--- src/rtl/corr_acq_ctrl_if.sv ---
// Control/status bundle between the channel registers, the correlator datapath
// and the acquisition sequencer.
interface corr_acq_ctrl_if #(
    parameter int unsigned PHASE_WIDTH = 12,
    parameter int unsigned POW_WIDTH   = 48
);
    logic                   start;
    logic                   abort;
    logic [POW_WIDTH-1:0]   threshold;
    logic [POW_WIDTH-1:0]   corr_pow;
    logic                   tx_phase_load;
    logic [PHASE_WIDTH-1:0] tx_code_phase;
    logic                   tx_prn_sop;
    logic                   tx_prn_eop;
    logic                   busy;
    logic                   done;
    logic                   found;
    logic [POW_WIDTH-1:0]   peak_pow;
    logic [PHASE_WIDTH-1:0] peak_phase;

    modport master (
        output start, abort, threshold, corr_pow,
        input  tx_phase_load, tx_code_phase, tx_prn_sop, tx_prn_eop,
               busy, done, found, peak_pow, peak_phase
    );

    modport slave (
        input  start, abort, threshold, corr_pow,
        output tx_phase_load, tx_code_phase, tx_prn_sop, tx_prn_eop,
               busy, done, found, peak_pow, peak_phase
    );
endinterface

--- src/rtl/corr_acq_ctrl.sv ---
// Code-phase acquisition sequencer: sweeps hypotheses, frames PRN periods for the
// correlator and tracks peak power / detection against a threshold.
module corr_acq_ctrl #(
    parameter int unsigned PRN_LEN     = 2046,
    parameter int unsigned PHASE_NUM   = 2046,
    parameter int unsigned PHASE_WIDTH = 12,
    parameter int unsigned POW_LAT     = 3,
    parameter int unsigned POW_WIDTH   = 48
) (
    input  logic            rx_clk,
    input  logic            rx_rst,
    corr_acq_ctrl_if.slave  bus
);
    localparam int unsigned CHIP_W = (PRN_LEN > 1) ? $clog2(PRN_LEN) : 1;
    localparam int unsigned LAT_W  = (POW_LAT > 1) ? $clog2(POW_LAT) : 1;
    localparam logic [CHIP_W-1:0]      CHIP_LAST  = CHIP_W'(PRN_LEN - 1);
    localparam logic [LAT_W-1:0]       LAT_LAST   = LAT_W'(POW_LAT - 1);
    localparam logic [PHASE_WIDTH-1:0] PHASE_LAST = PHASE_WIDTH'(PHASE_NUM - 1);

    typedef enum logic [2:0] {
        S_IDLE, S_LOAD, S_ACCUM, S_WAIT_POW, S_EVAL, S_DONE
    } state_t;

    state_t                 state_q, state_d;
    logic [CHIP_W-1:0]      chip_q, chip_d;
    logic [LAT_W-1:0]       lat_q, lat_d;
    logic [PHASE_WIDTH-1:0] phase_d;
    logic [POW_WIDTH-1:0]   peak_pow_d;
    logic [PHASE_WIDTH-1:0] peak_phase_d;
    logic                   found_d;

    // Next-state and next-value logic; abort out of any active state wins.
    always_comb begin
        state_d      = state_q;
        chip_d       = chip_q;
        lat_d        = lat_q;
        phase_d      = bus.tx_code_phase;
        peak_pow_d   = bus.peak_pow;
        peak_phase_d = bus.peak_phase;
        found_d      = bus.found;

        if (bus.abort && state_q != S_IDLE) begin
            state_d = S_IDLE;
        end else begin
            unique case (state_q)
                S_IDLE: begin
                    if (bus.start && !bus.abort) begin
                        state_d      = S_LOAD;
                        phase_d      = '0;
                        peak_pow_d   = '0;
                        peak_phase_d = '0;
                        found_d      = 1'b0;
                    end
                end
                S_LOAD: begin
                    state_d = S_ACCUM;
                    chip_d  = '0;
                end
                S_ACCUM: begin
                    if (chip_q == CHIP_LAST) begin
                        chip_d  = '0;
                        lat_d   = LAT_W'(1);
                        state_d = (POW_LAT == 1) ? S_EVAL : S_WAIT_POW;
                    end else begin
                        chip_d = chip_q + CHIP_W'(1);
                    end
                end
                S_WAIT_POW: begin
                    if (lat_q == LAT_LAST) state_d = S_EVAL;
                    else                   lat_d   = lat_q + LAT_W'(1);
                end
                S_EVAL: begin
                    // Strict compare keeps the earliest phase on ties.
                    if (bus.corr_pow > bus.peak_pow) begin
                        peak_pow_d   = bus.corr_pow;
                        peak_phase_d = bus.tx_code_phase;
                    end
                    if (bus.corr_pow >= bus.threshold) found_d = 1'b1;
                    if (bus.tx_code_phase == PHASE_LAST) begin
                        state_d = S_DONE;
                    end else begin
                        phase_d = bus.tx_code_phase + PHASE_WIDTH'(1);
                        state_d = S_LOAD;
                    end
                end
                S_DONE:  state_d = S_IDLE;
                default: state_d = S_IDLE;
            endcase
        end
    end

    // State, counters and registered outputs; strobes decode the upcoming state.
    always_ff @(posedge rx_clk or posedge rx_rst) begin
        if (rx_rst) begin
            state_q           <= S_IDLE;
            chip_q            <= '0;
            lat_q             <= '0;
            bus.tx_code_phase <= '0;
            bus.peak_pow      <= '0;
            bus.peak_phase    <= '0;
            bus.found         <= 1'b0;
            bus.tx_phase_load <= 1'b0;
            bus.tx_prn_sop    <= 1'b0;
            bus.tx_prn_eop    <= 1'b0;
            bus.busy          <= 1'b0;
            bus.done          <= 1'b0;
        end else begin
            state_q           <= state_d;
            chip_q            <= chip_d;
            lat_q             <= lat_d;
            bus.tx_code_phase <= phase_d;
            bus.peak_pow      <= peak_pow_d;
            bus.peak_phase    <= peak_phase_d;
            bus.found         <= found_d;
            bus.tx_phase_load <= (state_d == S_LOAD);
            bus.tx_prn_sop    <= (state_d == S_ACCUM) && (chip_d == '0);
            bus.tx_prn_eop    <= (state_d == S_ACCUM) && (chip_d == CHIP_LAST);
            bus.busy          <= (state_d inside {S_LOAD, S_ACCUM, S_WAIT_POW, S_EVAL});
            bus.done          <= (state_d == S_DONE);
        end
    end
endmodule

--- src/flat_wrapper.sv ---
// flat-port wrapper written by rule: the top's interface ports become plain ports
module corr_acq_ctrl_flat 
#(
    parameter int unsigned PRN_LEN     = 2046,
    parameter int unsigned PHASE_NUM   = 2046,
    parameter int unsigned PHASE_WIDTH = 12,
    parameter int unsigned POW_LAT     = 3,
    parameter int unsigned POW_WIDTH   = 48
)
  (rx_clk, rx_rst, bus_start, bus_abort, bus_threshold, bus_corr_pow, bus_tx_phase_load, bus_tx_code_phase, bus_tx_prn_sop, bus_tx_prn_eop, bus_busy, bus_done, bus_found, bus_peak_pow, bus_peak_phase);
  corr_acq_ctrl_if #(.PHASE_WIDTH(PHASE_WIDTH), .POW_WIDTH(POW_WIDTH)) bus_i ();
  input  logic rx_clk;
  input  logic rx_rst;
  input wire logic [$bits(bus_i.start)-1:0] bus_start;
  input wire logic [$bits(bus_i.abort)-1:0] bus_abort;
  input wire logic [$bits(bus_i.threshold)-1:0] bus_threshold;
  input wire logic [$bits(bus_i.corr_pow)-1:0] bus_corr_pow;
  output wire logic [$bits(bus_i.tx_phase_load)-1:0] bus_tx_phase_load;
  output wire logic [$bits(bus_i.tx_code_phase)-1:0] bus_tx_code_phase;
  output wire logic [$bits(bus_i.tx_prn_sop)-1:0] bus_tx_prn_sop;
  output wire logic [$bits(bus_i.tx_prn_eop)-1:0] bus_tx_prn_eop;
  output wire logic [$bits(bus_i.busy)-1:0] bus_busy;
  output wire logic [$bits(bus_i.done)-1:0] bus_done;
  output wire logic [$bits(bus_i.found)-1:0] bus_found;
  output wire logic [$bits(bus_i.peak_pow)-1:0] bus_peak_pow;
  output wire logic [$bits(bus_i.peak_phase)-1:0] bus_peak_phase;
  assign bus_i.start = bus_start;
  assign bus_i.abort = bus_abort;
  assign bus_i.threshold = bus_threshold;
  assign bus_i.corr_pow = bus_corr_pow;
  assign bus_tx_phase_load = bus_i.tx_phase_load;
  assign bus_tx_code_phase = bus_i.tx_code_phase;
  assign bus_tx_prn_sop = bus_i.tx_prn_sop;
  assign bus_tx_prn_eop = bus_i.tx_prn_eop;
  assign bus_busy = bus_i.busy;
  assign bus_done = bus_i.done;
  assign bus_found = bus_i.found;
  assign bus_peak_pow = bus_i.peak_pow;
  assign bus_peak_phase = bus_i.peak_phase;
  corr_acq_ctrl #(.PRN_LEN(PRN_LEN), .PHASE_NUM(PHASE_NUM), .PHASE_WIDTH(PHASE_WIDTH), .POW_LAT(POW_LAT), .POW_WIDTH(POW_WIDTH)) u_core (.rx_clk(rx_clk), .rx_rst(rx_rst), .bus(bus_i));
endmodule
--- config.mk ---
export PLATFORM = asap7
export DESIGN_NAME = corr_acq_ctrl_flat
export DESIGN_NICKNAME = d
export VERILOG_FILES = /design/src/rtl/corr_acq_ctrl_if.sv /design/src/rtl/corr_acq_ctrl.sv /design/src/flat_wrapper.sv
export SDC_FILE = /design/constraint.sdc
export NUM_CORES = 1
export LEC_CHECK = 0
export BUFFER_PORTS_ARGS = -buffer_cell BUFx4_ASAP7_75t_R
export CORE_ASPECT_RATIO = 0.8
export CORE_MARGIN = 1.2
export CORE_UTILIZATION = 55
export CORNER = BC
export CTS_BUF_LIST = BUFx8_ASAP7_75t_R
export DETAILED_ROUTE_END_ITERATION = 6
export PLACE_DENSITY = 0.82
export SYNTH_ARGS = -nofsm -noshare
export SYNTH_HDL_FRONTEND = slang
export SYNTH_SLANG_ARGS = --single-unit
--- constraint.sdc ---
# times in ps, capacitances in fF
create_clock -name rx_clk -period 370 [get_ports rx_clk]
set_input_delay 55.5 -clock rx_clk [delete_from_list [all_inputs] [get_ports rx_clk]]
set_output_delay 55.5 -clock rx_clk [all_outputs]
set_load 0.5 [all_outputs]
* Yosys cells after proc, flatten, opt, wreduce, memory -nomap -nowiden
Index checks and enable logic that the tools add are counted.
** Storage, ports and cells
- Register bits :: 94
- Bits of input ports :: 100
- Logic and storage cells :: 75
** Cells by class
- Add/sub/neg operators :: 3
- Magnitude comparators :: 2
- Equal/unequal tests :: 19
- Muxes and demuxes :: 23
- Bitwise gates (word level) :: 1
- Reductions and logical operators :: 15
** Operators with widths (count)
- two-way mux 48 bit :: 2
- case mux 48 bit (2 select lines) :: 1
- greater-or-equal comparator 48 bit :: 1
- > comparator 48 bit :: 1
- case mux 12 bit (2 select lines) :: 2
- two-way mux 12 bit :: 3
- equality test 11 bit (second input constant) :: 2
- two-way mux 11 bit :: 2
- case mux 11 bit (2 select lines) :: 1
- AND reduction 4 bit :: 4
- two-way mux 3 bit :: 5
- case mux 3 bit (5 select lines) :: 1
- adder 12 x 1 -> 12 bit (second input constant) :: 1
- equality test 12 x 11 -> 1 bit (second input constant) :: 1
- equality test 3 x 2 -> 1 bit (second input constant) :: 4
- adder 11 x 1 -> 11 bit (second input constant) :: 1
- zero test 11 bit :: 1
- equality test 3 bit (second input constant) :: 3
- != test 2 x 1 -> 1 bit (second input constant) :: 4
- equality test 3 x 1 -> 1 bit (second input constant) :: 2
- logical AND 1 bit :: 4
- two-way mux 2 bit :: 2
- != test 2 bit (second input constant) :: 2
- case mux 2 bit (2 select lines) :: 1
- 10 further kinds :: 12

* Logic depth before layout (Yosys ltp)
Gate-level depths: netlist (run 1).
- Word-level depth :: 7
- Depth in mapped cells :: 11
- Gate-level depth less buffers :: 9

* Worst setup path before layout (run 1)
No wires, ideal clock.
- Kind :: input to register
- Start :: input bus_corr_pow[35]
- End :: register u_core.bus.peak_pow[16] (netlist name)
- Setup time :: 14.9 ps
- Data arrival time :: 263.3 ps
- Path slack :: 91.8 ps
- Stages :: 10
- Buffers on the path :: 2
- Path through :: BUFx3 > XOR2x1 > OA211x2 > AND3x1 > AND5x1 > AND4x1 > AO21x1 > OA22x2 > BUFx6f > AO32x1
** Between the ends
- Word-level cells in the longest chain between the ends :: 3
** Ends and longest elaborated chain
- start, declared :: line flat_wrapper.sv:17 : input wire logic [$bits(bus_i.corr_pow)-1:0] bus_corr_pow;
- > comparator 48 bit :: line corr_acq_ctrl.sv:74 : if (bus.corr_pow > bus.peak_pow) begin
- != test 2 x 1 -> 1 bit (no source line)
- AND reduction 4 bit (no source line)
No other way between the ends.
A chain may end at the register's enable or synchronous reset.

==> results.tsv, run 1 <==
metric	value	unit
synth-adder-area-share	0.0415	
drc	0	
gp_congestion	0.543	
path_class	reg2reg	
syn_inst	725	
cts_buffers	9	
clkTransAtPathRegs	16	ps
hold_start	bus_abort	
slowest_delay	60	ps
dp_hpwl	1800	um
status	finished, final reports clean	
synth_comb_area_leader	compound AO/OA/AOI/OAI gates	
grt_max_degree	41	
nets	1087	
gr-total-overflow	0	
syn_to_final_growth	26.2	%
fp.dieW	17.3	um
clock_tree.root_cell	BUFx8	
start_kind	register	
antenna_cells	0	
cp_slowest_cell	DFFASRHQNx1	
worstPathRequired	399	ps
maxCapViolCount	0	
grt_pass1_vias	7137	
busiest_layer	M2	
die_area	249	sq um
utilization	0.718	
p_leak	69.6	nW
final_hold_viol_count	0	
cts_setup_buffers	0	
first_pass_iters	4	
drt-total-wl	2280	um
cts.sinks	94	
max_slew_margin	0.650	
use_m4	0.0339	
setup_viol	0	
min_to	u_core.state_q[2]	
synth-xor-area-share	0.116	
design_power_total	0.00110	W
detail-route-antenna-nets	0	
setup_ws	56.4	ps
final_common_cell	BUFx4	
clk_latency	44	ps
m2_usage	0.264	
place_area	121	sq um
cts_resized	0	
slew_violations	0	
worstPathCellList	OR4x1, OR5x1, INVx1, AO21x1, NAND2x1, AO21x1, NOR2x1, BUFx3, AO32x1	
skew	3.98	ps
grt_first_pass_wirelength	3560	um
clockBufferDepth	2	
hp-class	in2reg	
io_buffers	177	
place_ws	45.3	ps
arrival	343	ps
grt_util_all_layers	0.108	
final_cell_area	124	sq um
syn_avg_cell_area	0.135	sq um
endpoint_kind	register	
h-tree-depth	3	
r2r_setup_slack	56	ps
hold_path_depth	2	
synth_seq_cells	94	
rows	43	
cellPowerDensity	8920	nW/um^2
tightest_slew	112	ps
final_cell_mix	BUFx4, INVx1, DFFASRHQNx1, TIEHIx1, AO32x1	
dr.first_iter.drc_count	246	
vias	8096	
seq_area_frac_synth	0.363	
crit_start	u_core.chip_q[0]	
synth-simple-area-share	0.140	
setup_tns	0	ps
synth-compound-area-share	0.247	
cts_tree	built	
cp_max_fo	40	
core	172	sq um
drive_gt1_frac	0.392	
die_h	14.3	um
grtUsagem3	0.197	
fmax	3190	MHz
netlist_area	98.1	sq um
hold_buffers	0	
initial_core_util	0.569	
r2r-end	u_core.bus.peak_phase[8]	
cp_common_cell	AO21x1	
rr_worst_depth	9	
min_period_over_period	0.847	
regToRegStartpoint	u_core.chip_q[0]	
io_pins	178	
fin_crit	314	ps
ys_types	38	
yosysWarnings	1	
vdd_drop_max	0.00383	V
vias_per_cell	7.51	
rsz0062_at_grt	no	
wl_per_cell	2.12	um
==> flip-flops by register name, summed over array words and instances (netlist names) <==
name	cells
u_core.bus.peak_phase	12
u_core.chip_q	11
u_core.bus.busy	1
u_core.bus.tx_prn_sop	1
u_core.bus.peak_pow	48
u_core.bus.tx_phase_load	1
u_core.bus.tx_prn_eop	1
u_core.bus.tx_code_phase	12
u_core.lat_q	2
u_core.bus.found	1
u_core.bus.done	1
u_core.state_q	3
==> synth_stat cells <==
library cell	number	area share
AND2x2	17	0.015
AND3x1	14	0.012
AND4x1	11	0.011
AND5x1	3	0.0036
AO211x2	2	0.0048
AO21x1	34	0.030
AO221x1	10	0.015
AO22x1	10	0.013
AO31x2	1	0.0024
AO32x1	68	0.081
AOI211x1	4	0.0071
AOI21x1	14	0.017
AOI22x1	2	0.0030
BUFx2	21	0.016
BUFx3	1	0.00089
BUFx6f	6	0.0089
DFFASRHQNx1	94	0.36
INVx1	148	0.066
MAJx2	31	0.041
NAND2x1	25	0.022
NAND2x2	1	0.0015
NAND3x1	4	0.0065
NOR2x1	14	0.012
NOR3x1	1	0.0016
OA211x2	21	0.025
OA21x2	21	0.022
OA22x2	2	0.0030
OA31x2	2	0.0045
OAI21x1	14	0.017
OAI22x1	2	0.0030
OR2x2	18	0.016
OR3x1	18	0.016
OR4x1	13	0.014
OR5x1	6	0.0071
TIEHIx1	1	0.00045
XNOR2x2	8	0.013
XOR2x1	1	0.0018
XOR2x2	62	0.10
==> logic make-up after synthesis <==
kind of cell / after synthesis
compound gates: 207
xor+xnor: 71
fa+ha+maj: 31
buf+inv: 176
flops: 94
other cells: 1
simple gates: 145
==> final cells by class <==
class | count | area [sq um]
Clock buffer | 10 | 1.75
Clock inverter | 6 | 0.933
Fill cell | 886 | 48.6
Inverter | 148 | 6.49
Multi-Input combinational cell | 454 | 53.4
Sequential cell | 94 | 35.6
Tap cell | 86 | 2.51
Tie cell | 94 | 4.11
Timing Repair Buffer | 186 | 18.9
==> worst max-delay path, delay by kind of cell, from the launching register on <==
kind	cells	cell delay [ps]
and+or+nand+nor	4	100
buffers and inverters	2	42
AOI/OAI and AO/OA	3	83
DFF	1	60
==> metal layers <==
metal	vias to the layer above	wire length [um]
M7	-	0
M6	0	0
M5	0	119
M4	108	295
M3	640	1030
M2	4366	834
M1	2982	-
==> worst max path at each step <==
stage          depth (start not counted)                  endpoint
3_5_place_dp                          10  u_core.bus.peak_phase[3]
4_1_cts                                9  u_core.bus.peak_phase[8]
2_1_floorplan                         10   u_core.bus.peak_pow[16]
6_report                               9  u_core.bus.peak_phase[8]
3_3_place_gp                          10  u_core.bus.peak_phase[0]
5_1_grt                                9  u_core.bus.peak_phase[8]
==> report_power, final <==
group          switching, W  leakage, nW  internal, W
logic              0.000252         58.2     0.000230
registers         0.0000562         9.50     0.000286
clock network      0.000146         1.91     0.000133
==> per-stage QoR <==
step | hold WS (ps) | instances
global placement | 44.4 | 1062
detailed placement | 45.0 | 1062
CTS | 23.8 | 1078
global route | 23.5 | 1078
floorplan | 42.4 | 818
finish | 23.9 | 1078
Note: power is estimated with default switching activity, not from simulation.
==> inputs of run 2 (changes only) <==
- ABC_AREA: not set -> 1
- CORE_UTILIZATION: 55 -> 54
- PLACE_DENSITY: 0.82 -> 0.81
- clock period: 370 -> 278 ps (I/O delays scaled with it)
==> run 2 against run 1 <==
  * Global-route usage is 0.58 points lower
  * Cell count increased by 44%
  * Sequential share of layout area decreased by 8.9 points
  * Hold slack better by 2.9 ps
  * Routed wire length up 33%
  * Fmax increased by 15%
  * Clock-buffer cell count shrank 1
  * Clock power increased by 30%
  * Flip-flop and latch count unchanged
  * Cell area is 44% higher
  * Register-to-register slack lost 50 ps
  * Largest cell class unchanged
==> results.tsv, run 2 <==
metric	value	unit
clkTransAtPathRegs	16	ps
grt_util_all_layers	0.102	
synth_top_area_frac	0.238	
grt_pass1_vias	9806	
synth_common_cells	INVx1, NOR2x1, NAND2x1, OAI21x1, DFFASRHQNx1	
async_reset_ff_frac	1.00	
syn_inst	1139	
io_pins	178	
endpoint_kind	register	
drive_gt1_frac	0.369	
final_hold_viol_count	0	
whs	26.8	ps
yosysMostFrequentCell	INVx1	
seq_area_frac_synth	0.238	
io_buffers	177	
yosysTopAreaCell	DFFASRHQNx1	
dp_hpwl	2490	um
start_kind	register	
grt_first_pass_wirelength	4850	um
cts_tree	built	
design_power_total	0.00239	W
min_period_over_period	0.977	
detail-route-antenna-nets	0	
syn_to_final_growth	19.6	%
setup_tns	0	ps
status	finished, final reports clean	
maxCapViolCount	0	
ys.flop_type	DFFASRHQNx1	
rows	54	
setup_viol	0	
final_cell_mix	INVx1, BUFx4, NOR2x1	
drc	0	
final_common_cell	INVx1	
synth_seq_cells	94	
die_h	17.3	um
setup_ws	6.32	ps
yosysWarnings	1	
clock_tree.root_cell	BUFx8	
fmax	3680	MHz
clockBufferDepth	2	
wl_per_cell	1.95	um
h-tree-depth	3	
cts.sinks	94	
slew_violations	0	
fp.dieW	21.0	um
skew	4.50	ps
nets	1538	
synth_area_leaders	DFFASRHQNx1, NAND3x2, NOR2x1, OAI21x1, NAND2x2	
hold_buffers	0	
initial_core_util	0.554	
gr-total-overflow	0	
vias_per_cell	6.68	
grt_max_degree	69	
vdd_drop_max	0.00586	V
core	270	sq um
die_area	363	sq um
dr.first_iter.drc_count	119	
netlist_area	150	sq um
max_slew_margin	0.538	
reg.largest.list	u_core.bus.peak_pow: 48 flops, u_core.bus.peak_phase: 12 flops, u_core.bus.tx_code_phase: 12 flops	
tightest_slew	148	ps
drt-total-wl	3020	um
cp_max_fo	9	
antenna_cells	0	
place_ws	1.70	ps
gp_congestion	0.580	
first_pass_iters	4	
arrival	300	ps
regMostFlops	u_core.bus.peak_pow	
path_class	reg2reg	
syn_avg_cell_area	0.131	sq um
worstPathRequired	306	ps
cts_buffers	9	
vias	10400	
ys_types	37	
fin_crit	272	ps
cellPowerDensity	13300	nW/um^2
largest_reg_flops	48	
clk_latency	44	ps
hp-class	in2async	
p_leak	111	nW
## run 2: area by class of cell
class / count / area, sq um
flip-flops and latches: 94 / 35.6
inverters: 211 / 9.46
multi-input cells: 793 / 99.0
well taps: 108 / 3.15
clock inverters: 7 / 0.991
fillers: 1384 / 91.2
tie cells: 94 / 4.11
repair buffers: 235 / 24.9
clock buffers: 9 / 1.57
## run 2: per-layer routing
layer  share of wire  vias to the layer above  routed length (um)  GRT usage
M7                 0                        -                   0          0
M6                 0                        0                   0          0
M5             0.034                        0                 104     0.0244
M4              0.10                      114                 307     0.0234
M3              0.48                      615                1450      0.204
M2              0.39                     5625                1170      0.248
M1                 -                     4004                   -          -
## run 2: logic make-up after synthesis
family | Yosys count | synth area share
other | 1 | 0.000293
buffers and inverters | 251 | 0.0998
adders and majority gates | 26 | 0.0228
DFF | 94 | 0.238
xor gates and xnor gates | 66 | 0.0708
and+or+nand+nor | 494 | 0.412
AOI/OAI and AO/OA | 207 | 0.156
## run 2: critical path: stages, from the launching register on
cell and delay [ps]:
DFFASRHQNx1 49, XNOR2x2 25, NOR3x1 10, NAND2x1 19, NOR2x1 17, INVx1 11
NOR2x1 13, NAND2x1 16, NOR2x1 13, OAI21x1 14, BUFx6f 19, BUFx6f 23
NAND3x2 11, NAND2x2 8
## run 2: what timing repair did
| item | 4_1_cts | 5_1_grt |
|---|---|---|
| endpoints found under the setup margin | 0 | 52 |
| setup buffers | 0 | 10 |
| hold endpoints to repair | 0 | 0 |
| resized for setup | 0 | 2 |
## run 2: final timing paths
path / startpoint / slack (ps) / endpoint / cells past startpoint
setup / recovery: u_core.bus.peak_pow[36] / 6 / u_core.bus.peak_pow[12] / 13
hold / removal: rx_rst / 27 / u_core.bus.peak_pow[25] / 3
setup reg to reg: u_core.bus.peak_pow[36] / 6 / u_core.bus.peak_pow[12] / 13
hold reg to reg: u_core.bus.found / 41 / u_core.bus.found / 1
max in group asynchronous: rx_rst / 210 / u_core.bus.tx_code_phase[9] / 3
min in group rx_clk: bus_abort / 30 / u_core.state_q[1] / 3
## run 2: through the flow
stage | cell area, sq um | cells | util
finish | 179 | 1551 | 0.662
global route | 179 | 1551 | 0.662
CTS | 178 | 1540 | 0.658
detailed placement | 175 | 1524 | 0.648
global placement | 175 | 1524 | 0.648
floorplan | 154 | 1232 | -
## run 2: power breakdown
| group | switching [W] | internal, W | total (W) |
|---|---|---|---|
| clock | 0.000200 | 0.000162 | 0.000362 |
| sequential | 0.0000721 | 0.000437 | 0.000509 |
| combinational | 0.000901 | 0.000613 | 0.00151 |
==> inputs of run 3 (changes only) <==
- ABC_AREA: 1 -> not set
- CORE_UTILIZATION: 54 -> 51
- PLACE_DENSITY: 0.81 -> 0.8
==> run 3 against run 2 <==
  * The flow now finishes with violations (setup timing)
  * Core utilization grew 2.6 points
  * Critical path depth fell by 4
  * Via count is 19% lower
  * Total power fell by 35%
  * Fmax down 6.7%
  * First-iteration DRC count is 62% higher
  * Clock power rose by 3%
  * Clock skew fell by 0.89 ps
  * Sequential power shrank 15%
  * Cell count shrank 27%
  * Clock-buffer cell count stayed put
  * Global-route usage rose by 0.69 points
  * Critical path type unchanged
  * Highest routed layer unchanged
==> results.tsv, run 3 (synthesis gave the netlist of run 1 again) <==
metric	value	unit
violations	setup timing	
cp_slowest_cell	DFFASRHQNx1	
slew_violations	0	
final_hold_viol_count	0	
dr.first_iter.drc_count	193	
worstPathCellList	XOR2x2, AND4x1, AND3x1, AND5x1, AND4x1, AOI211x1, OA22x2, BUFx6f, AO32x1	
p_leak	75.8	nW
io_buffers	177	
path_class	reg2reg	
grt_max_degree	42	
rows	45	
clockBufferDepth	2	
maxCapViolCount	0	
die_area	265	sq um
h-tree-depth	3	
arrival	330	ps
hp-class	in2reg	
antenna_cells	0	
wl_per_cell	2.11	um
finalNonFillerCells	1139	
syn_to_final_growth	31.7	%
fp.dieW	17.9	um
nets	1144	
die_h	14.8	um
grt_pass1_vias	7616	
final_cell_mix	BUFx4, INVx1, DFFASRHQNx1, TIEHIx1, AO32x1	
vias	8349	
cp_num_buf_inv	1	
detail-route-antenna-nets	0	
setup_ws	-13.2	ps
drc	0	
cellPowerDensity	12000	nW/um^2
cp_max_fo	24	
crit_family	simple AND/OR/NAND/NOR gates	
regMostFlops	u_core.bus.peak_pow	
status	complete, but fails checks	
dp_hpwl	1930	um
gr-total-overflow	0	
grt_util_all_layers	0.109	
cts_tree	built	
vdd_drop_max	0.00674	V
max_slew_margin	0.669	
slowest_delay	48	ps
grt_first_pass_wirelength	3760	um
final_common_cell	BUFx4	
rsz0062_at_grt	yes	
start_kind	register	
fmax	3430	MHz
hold_path_depth	2	
endpoint_kind	register	
cts.sinks	94	
core	188	sq um
clk_latency	44	ps
setup_tns	-543	ps
reg.largest.list	u_core.bus.peak_pow: 48 flops, u_core.bus.peak_phase: 12 flops, u_core.bus.tx_code_phase: 12 flops	
skew	3.61	ps
cp_common_cell	AND4x1	
gp_congestion	0.573	
clkTransAtPathRegs	15	ps
largest_reg_flops	48	
vias_per_cell	7.33	
min_period_over_period	1.05	
cp.depth	9	
initial_core_util	0.523	
setup_viol	60	
fin_crit	291	ps
io_pins	178	
utilization	0.689	
worstPathRequired	317	ps
cts_buffers	9	
place_ws	-17.7	ps
first_pass_iters	4	
dp.cells	1123	
drt-total-wl	2400	um
tightest_slew	106	ps
hold_buffers	0	
rr_worst_depth	9	
clock_tree.root_cell	BUFx8	
drive_gt1_frac	0.424	
## run 3: cell count changes in the layout (fill, tap and decap cells not counted), moves of 23 or more
| cell | change |
|---|---|
| AND2x2 | -23 |
| AO32x1 | +68 |
| AOI21x1 | -32 |
| BUFx3 | +24 |
| INVx1 | -55 |
| NAND2x1 | -69 |
| NAND2x2 | -62 |
| NAND3x2 | -60 |
| NOR2x1 | -153 |
| OAI21x1 | -81 |
## run 3: routing by layer
layer  global-route usage  wire [um]
M2                  0.264        872
M3                  0.201       1070
M4                 0.0394        333
M5                 0.0324        126
M6                      0          0
M7                      0          0
## run 3: cell type report
| class | instances | area [sq um] |
|---|---|---|
| fill | 952 | 58.5 |
| multi-input combinational | 454 | 53.4 |
| sequential | 94 | 35.6 |
| timing repair buffer | 243 | 24.2 |
| inverter | 148 | 6.49 |
| tie | 94 | 4.11 |
| tap | 90 | 2.62 |
| clock buffer | 9 | 1.57 |
| clock inverter | 7 | 1.11 |
## run 3: repair_timing
item,in CTS,in global routing
pin swaps,13,0
resized for setup,0,1
setup buffers,0,0
endpoints found under the setup margin,60,60
## run 3: through the flow
stage	hold slack, ps	total power, W	instance area, sq um
after floorplan	37.0	0.000976	102
after global placement	44.2	0.00117	126
after detailed placement	44.6	0.00118	126
after CTS	11.0	0.00155	129
after global routing	11.3	0.00160	129
final	12.5	0.00155	129
## run 3: path summary, 6_finish.rpt
kind / from / to / slack, ps
worst max-delay path: u_core.bus.peak_pow[38] / u_core.bus.peak_phase[2] / -13
worst min-delay path: bus_abort / u_core.state_q[2] / 13
worst max register to register: u_core.bus.peak_pow[38] / u_core.bus.peak_phase[2] / -13
worst min register to register: u_core.bus.tx_code_phase[5] / u_core.bus.tx_code_phase[5] / 45
max in group asynchronous: rx_rst / u_core.chip_q[0] / 178
min in group asynchronous: rx_rst / u_core.bus.peak_pow[11] / 20
## run 3: where the power goes
part           total (W)  internal (W)  switching [W]
registers       0.000431      0.000381      0.0000502
clock network   0.000372      0.000166       0.000206
logic           0.000743      0.000365       0.000378
total            0.00155      0.000912       0.000634
